<file path="config.mk">
export PLATFORM = ihp-sg13g2
export DESIGN_NAME = mdio_phy_supervisor
export DESIGN_NICKNAME = d
export VERILOG_FILES = /design/src/rtl/mdio_pkg.sv /design/src/rtl/mdio_txn.sv /design/src/rtl/mdio_phy_supervisor.sv
export SDC_FILE = /design/constraint.sdc
export NUM_CORES = 1
export LEC_CHECK = 0
export BUFFER_PORTS_ARGS = -buffer_cell sg13g2_buf_1
export CAP_MARGIN = 0
export CORE_MARGIN = 24
export CORE_UTILIZATION = 42
export DETAILED_ROUTE_END_ITERATION = 7
export PLACE_DENSITY = 0.59
export SYNTH_ARGS = -nofsm -noshare
export SYNTH_HDL_FRONTEND = slang
export SYNTH_HIERARCHICAL = 1
export SYNTH_SLANG_ARGS = --single-unit
export TNS_END_PERCENT = 20
</file>
<file path="constraint.sdc">
create_clock -name i_clk -period 2.2 [get_ports i_clk]
set_input_delay 0 -clock i_clk [delete_from_list [all_inputs] [get_ports i_clk]]
set_output_delay 0 -clock i_clk [all_outputs]
set_load 0.1 [all_outputs]
</file>
<file path="src/rtl/mdio_pkg.sv">
// Shared definitions for the PHY supervisor: clause-22 register map, bit positions and FSM encodings.
package mdio_pkg;
  localparam logic [4:0] REG_BMCR   = 5'd0;
  localparam logic [4:0] REG_BMSR   = 5'd1;
  localparam logic [4:0] REG_PHYID1 = 5'd2;
  localparam logic [4:0] REG_ANAR   = 5'd4;
  localparam logic [4:0] REG_ANLPAR = 5'd5;

  localparam int BMCR_RESET  = 15;
  localparam int BMSR_LINK   = 2;
  localparam int BMSR_ANCOMP = 5;
  localparam int LPA_100FD   = 8;
  localparam int LPA_100HD   = 7;
  localparam int LPA_10FD    = 6;

  localparam logic [15:0] MASK_100FD = 16'd1 << LPA_100FD;
  localparam logic [15:0] MASK_100HD = 16'd1 << LPA_100HD;
  localparam logic [15:0] MASK_10FD  = 16'd1 << LPA_10FD;

  typedef enum logic [3:0] {
    S_RST_WR, S_RST_GAP, S_RST_RD, S_ID_RD, S_ADV_WR, S_AN_WR,
    S_POLL_WAIT, S_BMSR_A, S_BMSR_B, S_LPA_RD, S_UPDATE
  } main_state_t;

  typedef enum logic [1:0] {T_IDLE, T_ISSUE, T_WAIT_BUSY, T_WAIT_DONE} txn_state_t;
endpackage

</file>
<file path="src/rtl/mdio_txn.sv">
// One management-engine register access: strobe, wait for the engine to go busy, wait for it to finish.
module mdio_txn import mdio_pkg::*; #(
  parameter logic [4:0] PHY_ADDR = 5'd1
) (
  input  logic        i_clk,
  input  logic        i_reset_n,
  input  logic        req,
  input  logic        is_write,
  input  logic [4:0]  reg_addr,
  input  logic [15:0] wdata,
  output logic        done,
  output logic [15:0] rdata,
  output logic        mgmt_stb,
  output logic        mgmt_is_write,
  output logic [4:0]  mgmt_phys_addr,
  output logic [4:0]  mgmt_reg_addr,
  output logic [15:0] mgmt_wdata,
  input  logic        mgmt_stall,
  input  logic [15:0] mgmt_rdata
);
  txn_state_t state;

  // Gated by stall directly so a strobe can never coincide with a busy engine.
  assign mgmt_stb = (state == T_ISSUE) && !mgmt_stall;

  always_ff @(posedge i_clk) begin
    if (!i_reset_n) begin
      state          <= T_IDLE;
      done           <= 1'b0;
      rdata          <= 16'h0;
      mgmt_is_write  <= 1'b0;
      mgmt_phys_addr <= 5'd0;
      mgmt_reg_addr  <= 5'd0;
      mgmt_wdata     <= 16'h0;
    end else begin
      done           <= 1'b0;
      mgmt_phys_addr <= PHY_ADDR;
      case (state)
        T_IDLE: if (req) begin
          mgmt_is_write <= is_write;
          mgmt_reg_addr <= reg_addr;
          mgmt_wdata    <= wdata;
          state         <= T_ISSUE;
        end
        T_ISSUE:     if (!mgmt_stall) state <= T_WAIT_BUSY;
        T_WAIT_BUSY: if (mgmt_stall)  state <= T_WAIT_DONE;
        T_WAIT_DONE: if (!mgmt_stall) begin
          if (!mgmt_is_write) rdata <= mgmt_rdata;
          done  <= 1'b1;
          state <= T_IDLE;
        end
        default: state <= T_IDLE;
      endcase
    end
  end
endmodule

</file>
<file path="src/rtl/mdio_phy_supervisor.sv">
// PHY bring-up (reset, ID, auto-negotiation) followed by periodic link polling for the MAC side.
module mdio_phy_supervisor import mdio_pkg::*; #(
  parameter logic [4:0]  PHY_ADDR       = 5'd1,
  parameter int unsigned POLL_INTERVAL  = 2_500_000,
  parameter int unsigned RESET_POLL_GAP = 50_000,
  parameter int unsigned RESET_POLL_MAX = 16,
  parameter logic [15:0] AN_CTRL        = 16'h1200,
  parameter logic [15:0] AN_ADVERT      = 16'h01E1
) (
  input  logic        i_clk,
  input  logic        i_reset_n,
  input  logic        i_restart_an,
  output logic        mgmt_stb,
  output logic        mgmt_is_write,
  output logic [4:0]  mgmt_phys_addr,
  output logic [4:0]  mgmt_reg_addr,
  output logic [15:0] mgmt_wdata,
  input  logic        mgmt_stall,
  input  logic [15:0] mgmt_rdata,
  output logic [15:0] phy_id1,
  output logic        link_up,
  output logic        an_complete,
  output logic        speed_100,
  output logic        full_duplex,
  output logic        status_valid,
  output logic        phy_ready,
  output logic        reset_timeout
);
  main_state_t state;
  logic [31:0] wait_cnt, poll_cnt;
  logic        req, pend, done, skip_wait, restart_pend, link, ancomp;
  logic [15:0] rdata, lpa;
  logic        acc, acc_write;
  logic [4:0]  acc_reg;
  logic [15:0] acc_wdata;

  // {speed_100, full_duplex} from the common abilities, best mode first.
  function automatic logic [1:0] resolve_mode(input logic [15:0] lpa_v);
    logic [15:0] c;
    c = lpa_v & AN_ADVERT;
    if (|(c & MASK_100FD))      return 2'b11;
    else if (|(c & MASK_100HD)) return 2'b10;
    else if (|(c & MASK_10FD))  return 2'b01;
    else                        return 2'b00;
  endfunction

  always_comb begin
    acc = 1'b0; acc_write = 1'b0; acc_reg = REG_BMCR; acc_wdata = 16'h0;
    case (state)
      S_RST_WR: begin acc = 1'b1; acc_write = 1'b1; acc_wdata = 16'h8000; end
      S_RST_RD: acc = 1'b1;
      S_ID_RD:  begin acc = 1'b1; acc_reg = REG_PHYID1; end
      S_ADV_WR: begin acc = 1'b1; acc_write = 1'b1; acc_reg = REG_ANAR; acc_wdata = AN_ADVERT; end
      S_AN_WR:  begin acc = 1'b1; acc_write = 1'b1; acc_wdata = AN_CTRL; end
      S_BMSR_A, S_BMSR_B: begin acc = 1'b1; acc_reg = REG_BMSR; end
      S_LPA_RD: begin acc = 1'b1; acc_reg = REG_ANLPAR; end
      default: ;
    endcase
  end

  mdio_txn #(.PHY_ADDR(PHY_ADDR)) u_txn (
    .i_clk(i_clk), .i_reset_n(i_reset_n),
    .req(req), .is_write(acc_write), .reg_addr(acc_reg), .wdata(acc_wdata),
    .done(done), .rdata(rdata),
    .mgmt_stb(mgmt_stb), .mgmt_is_write(mgmt_is_write), .mgmt_phys_addr(mgmt_phys_addr),
    .mgmt_reg_addr(mgmt_reg_addr), .mgmt_wdata(mgmt_wdata),
    .mgmt_stall(mgmt_stall), .mgmt_rdata(mgmt_rdata)
  );

  always_ff @(posedge i_clk) begin
    if (!i_reset_n) begin
      state <= S_RST_WR;
      req <= 1'b0; pend <= 1'b0; skip_wait <= 1'b0; restart_pend <= 1'b0;
      wait_cnt <= 32'd0; poll_cnt <= 32'd0;
      link <= 1'b0; ancomp <= 1'b0; lpa <= 16'h0; phy_id1 <= 16'h0;
      link_up <= 1'b0; an_complete <= 1'b0; speed_100 <= 1'b0; full_duplex <= 1'b0;
      status_valid <= 1'b0; phy_ready <= 1'b0; reset_timeout <= 1'b0;
    end else begin
      req          <= 1'b0;
      status_valid <= 1'b0;
      if (i_restart_an && phy_ready) restart_pend <= 1'b1;
      // Access fields come from the state, which cannot move until done returns.
      if (acc && !pend) begin
        req  <= 1'b1;
        pend <= 1'b1;
      end
      if (done) pend <= 1'b0;
      case (state)
        S_RST_WR: if (done) state <= S_RST_GAP;
        S_RST_GAP:
          if (wait_cnt + 32'd1 >= RESET_POLL_GAP) begin
            wait_cnt <= 32'd0;
            state    <= S_RST_RD;
          end else wait_cnt <= wait_cnt + 32'd1;
        S_RST_RD: if (done) begin
          if (!rdata[BMCR_RESET]) state <= S_ID_RD;
          else if (poll_cnt + 32'd1 >= RESET_POLL_MAX) begin
            poll_cnt      <= RESET_POLL_MAX;
            reset_timeout <= 1'b1;
            state         <= S_ID_RD;
          end else begin
            poll_cnt <= poll_cnt + 32'd1;
            state    <= S_RST_GAP;
          end
        end
        S_ID_RD:  if (done) begin phy_id1 <= rdata; state <= S_ADV_WR; end
        S_ADV_WR: if (done) state <= S_AN_WR;
        S_AN_WR: if (done) begin
          phy_ready <= 1'b1;
          skip_wait <= !phy_ready;  // only the very first round skips the interval
          wait_cnt  <= 32'd0;
          state     <= S_POLL_WAIT;
        end
        S_POLL_WAIT:
          if (restart_pend) begin
            restart_pend <= 1'b0;
            wait_cnt     <= 32'd0;
            state        <= S_ADV_WR;
          end else if (skip_wait || (wait_cnt + 32'd1 >= POLL_INTERVAL)) begin
            skip_wait <= 1'b0;
            wait_cnt  <= 32'd0;
            state     <= S_BMSR_A;
          end else wait_cnt <= wait_cnt + 32'd1;
        S_BMSR_A: if (done) state <= S_BMSR_B;
        S_BMSR_B: if (done) begin
          link   <= rdata[BMSR_LINK];
          ancomp <= rdata[BMSR_ANCOMP];
          state  <= S_LPA_RD;
        end
        S_LPA_RD: if (done) begin lpa <= rdata; state <= S_UPDATE; end
        S_UPDATE: begin
          link_up     <= link;
          an_complete <= ancomp;
          if (link && ancomp) {speed_100, full_duplex} <= resolve_mode(lpa);
          else                {speed_100, full_duplex} <= 2'b00;
          status_valid <= 1'b1;
          wait_cnt     <= 32'd0;
          state        <= S_POLL_WAIT;
        end
        default: state <= S_RST_WR;
      endcase
    end
  end
endmodule

</file>
==> results.toml, run 1 <==
[status]
outcome = "finished, violations left"
violations = "fanout limit"

[worst_setup_path]
cp-end-kind = "register"
worstSetupStartpointType = "register"
cpLargestDelayFamily = "simple AND/OR/NAND/NOR gates"
crit_arrival_ns = 2.14
cp_num_buf_inv = 1
slowest_delay_ns = 0.27
r2r-end = "wait_cnt[1]"
reg2reg_from = "wait_cnt[6]"
crit_slowest_cell = "a221oi_1"
r2r_slack_ns = 0.24
worstSetupPathType = "register to register"
crit_chain = "nand4_1 -> or3_1 -> mux2_1 -> a221oi_1 -> nand3b_1 -> and4_2 -> buf_1 -> nor3_1"
required_ns = 2.38
r2r_cells = 8
worstPathMaxFanout = 8

[yosys]
synth_warnings = 4
synth_area_leaders = "dfrbpq_1 51%, mux2_1 5.8%, and2_1 5.5%"
yosysUniqueCellTypes = 38
synth-seq-cells = 105
syn_avg_cell_area_um2 = 16.73
synth_cells = 600
syn-cell-area_mm2 = 0.01004
synth_top_area_share_pct = 51.23
synth_top_area_cell = "dfrbpq_1"
ys_seq_area_share_pct = 51.23

[drt]
finalWirelength_um = 18160
route.metal4.wl_um = 170
drcViolationCount = 0
drtAntennaViolNets = 0
drt_iter0_markers = 197
wl_metal3_um = 8183
vias = 4561
drt-vias-per-instance = 5.469
metal2_length_um = 9806
firstDrtPassIters = 4
routedWlPerCell_um = 21.77

[global_route]
gr-usage-all-layers_pct = 6.112
antenna_found_initial = 0
grt_first_pass_wirelength_um = 29550
overflow = 0
grt_pass1_vias = 4807
grt_max_degree = 17

[timing]
finalSetupViolations = 0
clock_skew_ns = 0.003352
holdWs_ns = 0.2323
fanout_violations = 1
period_needed_ns = 1.959
post-route-period-util_pct = 89.04
fin_tns_setup_ns = 0
fmaxAchievable_mhz = 510.5
slew-limit-headroom_pct = 81.95
slew_viol_final = 0
finalHoldViolCount = 0
tightest_slew_ns = 0.4527
rsz0062_at_grt = "no"

[final_layout]
area_delta_synth_final_pct = 24.16
mostFrequentLayoutCell = "buf_1"
layout_common_cells = "116 x buf_1, 105 x dfrbpq_1, 105 x tiehi, 63 x nand2_1, 61 x and2_1"
nets = 849
drive_gt1_share_pct = 4.077
antenna_cells = 0

[floorplanning]
dieArea_mm2 = 0.04105
start_util_pct = 42.97
fp.coreArea_mm2 = 0.02337
die_w_um = 202.6
io_pins = 71
row_count = 40
taps = 0
die_h_um = 202.6

[worst_hold_path]
min_from = "i_reset_n"
hold_path_depth = 2
hold_end = "u_txn/mgmt_phys_addr[0]"
hold_path.class = "primary input to register"

[clock_tree]
cts_tree = "built"
clkTransAtPathRegs_ns = 0.03
clockBufferDepth = 2
ctsResizeCount = 0
cts_setup_buffers = 0
cts_made_buffers = 17
htreeDepth = 4
insertion_delay_ns = 0.30
cts-root-buf = "buf_8"
cts_num_sinks = 105

[place]
gp_congestion = 0.5276
io_buffers = 66
dp_hpwl_um = 14170

[pwr]
ir_worst_vdd_v = 0.01421
power_density_mw_per_mm2 = 370.8
leakage_nw = 738.7

[job]
drv_cap = 0
## metrics by stage
step / util (%) / cell area, um^2 / std cells / total power [mW] / setup WS, ns
after global placement: 48.65 / 11370 / 791 / 2.960 / 0.3375
final: 53.35 / 12470 / 834 / 4.622 / 0.2410
after floorplan: - / 10880 / 715 / 2.898 / 0.6416
after global routing: 53.35 / 12470 / 834 / 4.767 / 0.07021
after CTS: 53.35 / 12470 / 834 / 4.661 / 0.2649
after detailed placement: 48.65 / 11370 / 791 / 2.963 / 0.2821
## worst max-delay path by stage
stage | from | end | slack (ns) | depth (start not counted)
2_1_floorplan | wait_cnt[7] | wait_cnt[10] | 0.64 | 8
3_3_place_gp | wait_cnt[7] | wait_cnt[1] | 0.34 | 8
3_5_place_dp | wait_cnt[6] | wait_cnt[1] | 0.28 | 8
4_1_cts | wait_cnt[6] | wait_cnt[1] | 0.26 | 8
5_1_grt | wait_cnt[7] | wait_cnt[6] | 0.07 | 8
6_report | wait_cnt[6] | wait_cnt[1] | 0.24 | 8
## layer usage
| layer | GRT usage (%) | part of all wire, % | vias up |
|---|---|---|---|
| Metal3 | 9.983 | 45 | 58 |
| Metal2 | 15.00 | 54 | 2014 |
| Metal5 | 0 | 0 | - |
| Metal1 | - | - | 2489 |
| Metal4 | 0 | 0.94 | 0 |
## kinds of logic after synthesis
group	Yosys count	synth area share, %
buffers and inverters	56	4.337
AND/OR/NAND/NOR	290	26.13
multiplexers	38	6.975
AO/OA/AOI/OAI	93	9.014
flip-flops	105	51.23
XOR/XNOR	14	2.024
other	4	0.2891
## power breakdown
part	total, mW	switching [mW]	internal (mW)
Combinational	0.313	0.228	0.0858
Sequential	2.65	0.0177	2.63
Clock	1.66	0.562	1.10
## flip-flops by register name, indices dropped and copies added (netlist names), 2 cells and up
register,count
lpa,3
phy_id1,16
poll_cnt,5
state,4
u_txn/mgmt_reg_addr,5
u_txn/mgmt_wdata,16
u_txn/rdata,16
u_txn/state,2
wait_cnt,22
## synthesized netlist by cell type
cell      instances
or2_2             2
or3_2             1
dfrbpq_1        105
and3_1            4
nand2_2           2
nand4_1          30
o21ai_1          43
nor3_1           31
and4_2            1
buf_4             1
nor4_2            1
tielo             2
buf_1            27
a22oi_1          10
or3_1             5
buf_2            10
mux2_2            6
and2_1           61
nor2b_1          11
mux2_1           32
nor2_2            3
nand3_1          12
inv_1            16
a21oi_1          30
nor4_1            5
xnor2_1           6
nand2b_1          9
a221oi_1          4
buf_8             2
nor3_2            1
a21o_1            6
nand2_1          63
or2_1             3
nand3b_1          6
nor2_1           37
xor2_1            8
tiehi             2
and4_1            2
## repair_timing
item	CTS	global route
hold buffers	19	0
setup endpoints to repair	0	0
hold endpoints to repair	21	0
## cell type report
class / instances / area (um^2)
Multi-Input combinational cell: 435 / 4433
Tie cell: 119 / 863.7
Fill cell: 1329 / 10900
Clock inverter: 7 / 38.10
Timing Repair Buffer: 135 / 1152
Sequential cell: 105 / 5144
Inverter: 16 / 87.09
Clock buffer: 17 / 749.3
## worst register-to-register path: stages, from the launching register on
cell and delay, ns:
dfrbpq_1 0.24, nand4_1 0.25, or3_1 0.22, mux2_1 0.14
a221oi_1 0.27, nand3b_1 0.20, and4_2 0.26, buf_1 0.18
nor3_1 0.07
Note: power is estimated with default switching activity, not from simulation.
==> run 2, diff against run 1 <==
SETUP_SLACK_MARGIN = 0.4   (was unset)
==> run 2 against run 1 <==
Via count grew 1.0%. Total power is essentially flat. Maximum frequency grew 15%. Non-clock buffer count grew 9. Die area is the same. The flow still finishes with violations (fanout limit). Combinational power is essentially flat. Clock skew is essentially flat.
==> results.toml, run 2 (synthesis results as in run 1) <==
[pwr]
ir_worst_vdd_v = 0.01514
internal_power_mw = 3.815
power_density_mw_per_mm2 = 367.7
leakage_nw = 733.6
power_mw = 4.618
power_frac_seq_pct = 57.3
p_comb_share_pct = 6.8
switching_share_pct = 17.37
p_clk_share_pct = 35.9
power_switching_uw = 802.4

[final_layout]
seqCellArea_mm2 = 0.005144
regMostFlops = "wait_cnt"
layout_common_cells = "122 x buf_1, 105 x dfrbpq_1, 105 x tiehi, 63 x nand2_1, 61 x and2_1"
largest_reg_flops = 22
multiInputGateArea_mm2 = 0.004451
drive_gt1_share_pct = 4.626
fillers = 1325
area_delta_synth_final_pct = 25.10
design_area_mm2 = 0.01256
mostFrequentLayoutCell = "buf_1"
nets = 858
antenna_cells = 0
fin_cells = 843

[clock_tree]
clkTransAtPathRegs_ns = 0.03
insertion_delay_ns = 0.30
cts_num_sinks = 105
cts_tree = "built"
clockBufferDepth = 2
cts-root-buf = "buf_8"
htreeDepth = 4
cts_made_buffers = 17

[worst_setup_path]
slowest_delay_ns = 0.26
worstPathMaxFanout = 6
worstSetupStartpointType = "register"
r2r_cells = 8
cp_common_cell = "mux2_1"
crit_arrival_ns = 1.89
r2r_slack_ns = 0.49
r2r-end = "state[3]"
crit_chain = "nand4_1 -> or3_1 -> mux2_1 -> a221oi_1 -> nor4_2 -> buf_2 -> nor3_2 -> mux2_1"
worstSetupPathType = "register to register"
reg2reg_from = "wait_cnt[6]"
required_ns = 2.38
crit_slowest_cell = "a221oi_1"
cp-end-kind = "register"

[timing]
post-route-period-util_pct = 77.57
slew_viol_final = 0
finalHoldViolCount = 0
fanout_violations = 1
slew-limit-headroom_pct = 81.95
finalSetupViolations = 0
tightest_slew_ns = 0.4527
fmaxAchievable_mhz = 586.0
clock_skew_ns = 0.003146
fin_tns_setup_ns = 0
rsz0062_at_grt = "no"
period_needed_ns = 1.707

[global_route]
grt_first_pass_wirelength_um = 29610
gr-usage-all-layers_pct = 6.121
overflow = 0
grt_pass1_vias = 4812
antenna_found_initial = 0
grt_max_degree = 17

[floorplanning]
dieArea_mm2 = 0.04105
taps = 0
io_pins = 71
die_h_um = 202.6
fp.coreArea_mm2 = 0.02337
start_util_pct = 42.97
row_count = 40
die_w_um = 202.6

[place]
io_buffers = 66
place_inst = 791
gp_congestion = 0.5276
dp_hpwl_um = 14170
dpl_cell_area_mm2 = 0.01137

[drt]
route.metal4.wl_um = 297
wl_metal3_um = 8203
drtAntennaViolNets = 0
drcViolationCount = 0
drt_iter0_markers = 212
routedWlPerCell_um = 21.67
firstDrtPassIters = 4
finalWirelength_um = 18270
vias = 4607
drt-vias-per-instance = 5.465
metal2_length_um = 9765

[worst_hold_path]
min_from = "i_reset_n"
hold_path.class = "primary input to register"
hold_path_depth = 2
hold_end = "u_txn/mgmt_phys_addr[0]"

[status]
outcome = "finished, violations left"
violations = "fanout limit"

[job]
drv_cap = 0
## run 2: layout make-up
type	instances	area share, %
tie cells	119	6.876
clock inverters	7	0.3033
inverters	16	0.6933
clock buffers	17	5.966
repair buffers	144	9.779
multi-input cells	435	35.43
flip-flops and latches	105	40.95
## run 2: critical path: cells and delay by family, from the launching register on
kind / cells / cell delay (ns)
AO/OA/AOI/OAI: 1 / 0.26
flip-flops: 1 / 0.24
buffers and inverters: 1 / 0.12
AND/OR/NAND/NOR: 4 / 0.64
multiplexers: 2 / 0.33
## run 2: power groups by stage
| stage | combinational, mW | sequential [mW] | clock [mW] |
|---|---|---|---|
| detailed placement | 0.290 | 2.67 | 0 |
| finish | 0.314 | 2.65 | 1.66 |
| floorplan | 0.160 | 2.74 | 0 |
| CTS | 0.312 | 2.65 | 1.70 |
| global route | 0.343 | 2.65 | 1.77 |
| global placement | 0.287 | 2.67 | 0 |
## run 2: metrics by stage
| step | setup slack (ns) | util (%) | hold WS, ns |
|---|---|---|---|
| 6_report | 0.4934 | 53.75 | 0.2330 |
| 2_1_floorplan | 0.6416 | - | 0.03223 |
| 4_1_cts | 0.4004 | 53.44 | 0.2185 |
| 5_1_grt | 0.4011 | 53.75 | 0.2239 |
| 3_5_place_dp | 0.2821 | 48.65 | 0.1727 |
| 3_3_place_gp | 0.3375 | 48.65 | 0.1693 |
## run 2: worst max-delay path by stage
stage | start | endpoint | slack [ns] | depth (start not counted)
global route | wait_cnt[0] | state[1] | 0.40 | 8
finish | wait_cnt[6] | state[3] | 0.49 | 8
floorplan | wait_cnt[7] | wait_cnt[10] | 0.64 | 8
CTS | wait_cnt[7] | wait_cnt[1] | 0.40 | 8
detailed placement | wait_cnt[6] | wait_cnt[1] | 0.28 | 8
global placement | wait_cnt[7] | wait_cnt[1] | 0.34 | 8
## run 2: what timing repair did
| action | CTS | global route |
|---|---|---|
| setup buffers | 3 | 6 |
| endpoints found under the setup margin | 8 | 15 |
| cloned | 0 | 0 |
| hold buffers | 19 | 0 |
| hold endpoints to repair | 21 | 0 |
| gates resized for setup | 0 | 5 |
| pin swaps | 2 | 3 |
## run 2: per-layer routing
| metal | global-route usage [%] | vias to the layer above | part of all wire, % |
|---|---|---|---|
| Metal1 | - | 2507 | - |
| Metal2 | 15.03 | 2034 | 53 |
| Metal3 | 9.992 | 66 | 45 |
| Metal4 | 0 | 0 | 1.6 |
| Metal5 | 0 | - | 0 |
==> run 3, diff against run 2 <==
ABC_AREA = 1   (was unset)
PLACE_DENSITY = 0.58   (was 0.59)
clock period = 1.65 ns   (was 2.2 ns; I/O delays follow)
==> run 3 against run 2 <==
Register-to-register slack worse by 1.0 ns. Cell count is 23% higher. Critical path depth grew 14. Clock power increased by 38%. Worst setup slack got worse by 1.0 ns. Die area is 1.7% higher. The flow finishes with violations (fanout limit, setup timing).
==> results.toml, run 3 <==
[clock_tree]
clockBufferDepth = 2
cts_tree = "built"
insertion_delay_ns = 0.30
cts_made_buffers = 17
cts-root-buf = "buf_8"
htreeDepth = 4
clkTransAtPathRegs_ns = 0.03
cts_num_sinks = 105

[final_layout]
layout_common_cells = "192 x buf_1, 105 x tiehi, 100 x dfrbpq_1, 99 x nand2_1, 88 x inv_1"
drive_gt1_share_pct = 11.84
nets = 1046
mostFrequentLayoutCell = "buf_1"
fillers = 1368
antenna_cells = 0
regMostFlops = "wait_cnt"
final_core_utilization_pct = 57.96
largest_reg_flops = 22
area_delta_synth_final_pct = 33.13

[global_route]
grt_pass1_vias = 5249
grt_max_degree = 17
overflow = 0
gr-usage-all-layers_pct = 6.674
antenna_found_initial = 0
grt_first_pass_wirelength_um = 32600

[floorplanning]
taps = 0
fp.coreArea_mm2 = 0.02359
die_w_um = 204.4
die_h_um = 204.4
row_count = 40
start_util_pct = 43.54
dieArea_mm2 = 0.04177
io_pins = 71

[place]
io_buffers = 66
dp_hpwl_um = 15600
place_ws_ns = -0.4110
gp_congestion = 0.5367

[yosys]
synth_top_area_share_pct = 50.09
synth-seq-cells = 105
syn-cell-area_mm2 = 0.01027
ys_seq_area_share_pct = 50.09
synth_warnings = 4
synth_flop_cell = "dfrbpq_1"
yosysUniqueCellTypes = 32
synth_cells = 697
synth_common_cells = "105 x dfrbpq_1, 105 x nand2_1, 92 x nor2_1"
syn_avg_cell_area_um2 = 14.73
synth_area_leaders = "dfrbpq_1 50%, nand2_1 7.4%, nor2_1 6.5%"
synth_top_area_cell = "dfrbpq_1"

[worst_setup_path]
worstSetupPathType = "register to register"
worstSetupStartpointType = "register"
reg2reg_from = "wait_cnt[3]"
worstPathMaxFanout = 4
crit_arrival_ns = 2.37
required_ns = 1.82
startpoint = "wait_cnt[3]"
cp-end-kind = "register"

[pwr]
ir_worst_vdd_v = 0.01461
leakage_nw = 674.8
power_density_mw_per_mm2 = 625.5

[job]
drv_cap = 0

[drt]
routedWlPerCell_um = 19.58
firstDrtPassIters = 5
drt_iter0_markers = 251
finalWirelength_um = 20350
drcViolationCount = 0
drt-vias-per-instance = 5.097
drtAntennaViolNets = 0
vias = 5296

[timing]
fanout_violations = 1
fmaxAchievable_mhz = 454.4
rsz0062_at_grt = "yes"
finalHoldViolCount = 0
setup_slack_ns = -0.5509
slew-limit-headroom_pct = 81.00
slew_viol_final = 0
clock_skew_ns = 0.003824
tightest_slew_ns = 0.4765
finalSetupViolations = 27
period_needed_ns = 2.201
post-route-period-util_pct = 133.4

[status]
outcome = "finished, violations left"
violations = "fanout limit, setup timing"

[worst_hold_path]
min_from = "mgmt_stall"
hold_path.class = "primary input to register"
==> run 3: area by class of cell <==
type / count / area, um^2 / area share [%]
Clock buffer: 25 / 807.4 / 5.906
Clock inverter: 7 / 38.10 / 0.2787
Inverter: 86 / 488.1 / 3.570
Multi-Input combinational cell: 470 / 4396 / 32.16
Sequential cell: 105 / 5153 / 37.69
Tie cell: 119 / 863.7 / 6.317
Timing Repair Buffer: 227 / 1925 / 14.08
==> run 3: metal layers <==
| metal | wire (um) | vias to the layer above | GRT usage, % |
|---|---|---|---|
| Metal5 | 0 | - | 0 |
| Metal4 | 525 | 0 | 0 |
| Metal1 | - | 2848 | - |
| Metal3 | 8592 | 101 | 10.14 |
| Metal2 | 11230 | 2347 | 17.34 |
==> run 3: path summary, 6_finish.rpt <==
check                                    end  slack, ns  cells past startpoint
worst max-delay path            wait_cnt[15]      -0.55                     22
worst min-delay path              u_txn/done       0.25                      3
worst max register to register  wait_cnt[15]      -0.55                     22
worst min register to register           req       0.26                      1
==> run 3: metrics by stage <==
step | setup TNS (ns) | hold slack, ns | cell area, um^2 | power, mW | cells
3_5_place_dp | -10.13 | 0.1976 | 12020 | 6.202 | 951
6_report | -12.24 | 0.2461 | 13670 | 8.552 | 1039
4_1_cts | -9.545 | 0.2337 | 13490 | 8.567 | 1031
2_1_floorplan | -9.329 | 0.03223 | 11110 | 5.796 | 812
5_1_grt | -15.64 | 0.2466 | 13670 | 8.938 | 1039
3_3_place_gp | -8.647 | 0.1955 | 12020 | 6.181 | 951
==> run 3: kinds of logic after synthesis <==
family	Yosys count	share of synthesized area [%]
simple gates	364	30.85
buf+inv	118	8.110
other cells	4	0.2827
compound gates	94	8.975
xor+xnor	12	1.696
flops	105	50.09
==> run 3: repair_timing <==
item / 4_1_cts / 5_1_grt
endpoints found under the hold margin: 20 / 0
gates resized for setup: 20 / 33
hold buffers: 19 / 0
pin swaps: 7 / 8
setup buffers: 29 / 8
endpoints found under the setup margin: 44 / 48
==> run 3: worst max-delay path, cell delays in order, from the launching register on <==
cell      delay, ns
dfrbpq_2       0.19
nand2_2        0.06
nor2_2         0.07
nand4_1        0.09
buf_2          0.12
nor3_2         0.10
nand4_1        0.19
nor3_2         0.18
nand3_1        0.14
buf_1          0.10
buf_1          0.06
buf_1          0.07
buf_1          0.07
buf_1          0.06
buf_1          0.07
buf_1          0.07
buf_1          0.07
buf_2          0.07
buf_2          0.07
buf_1          0.06
and3_1         0.08
nand2_2        0.03
a21oi_2        0.05
==> run 3: where the power goes <==
part,internal (mW),switching (mW)
sequential,3.87,0.121
clock,1.52,0.767
combinational,0.645,1.63
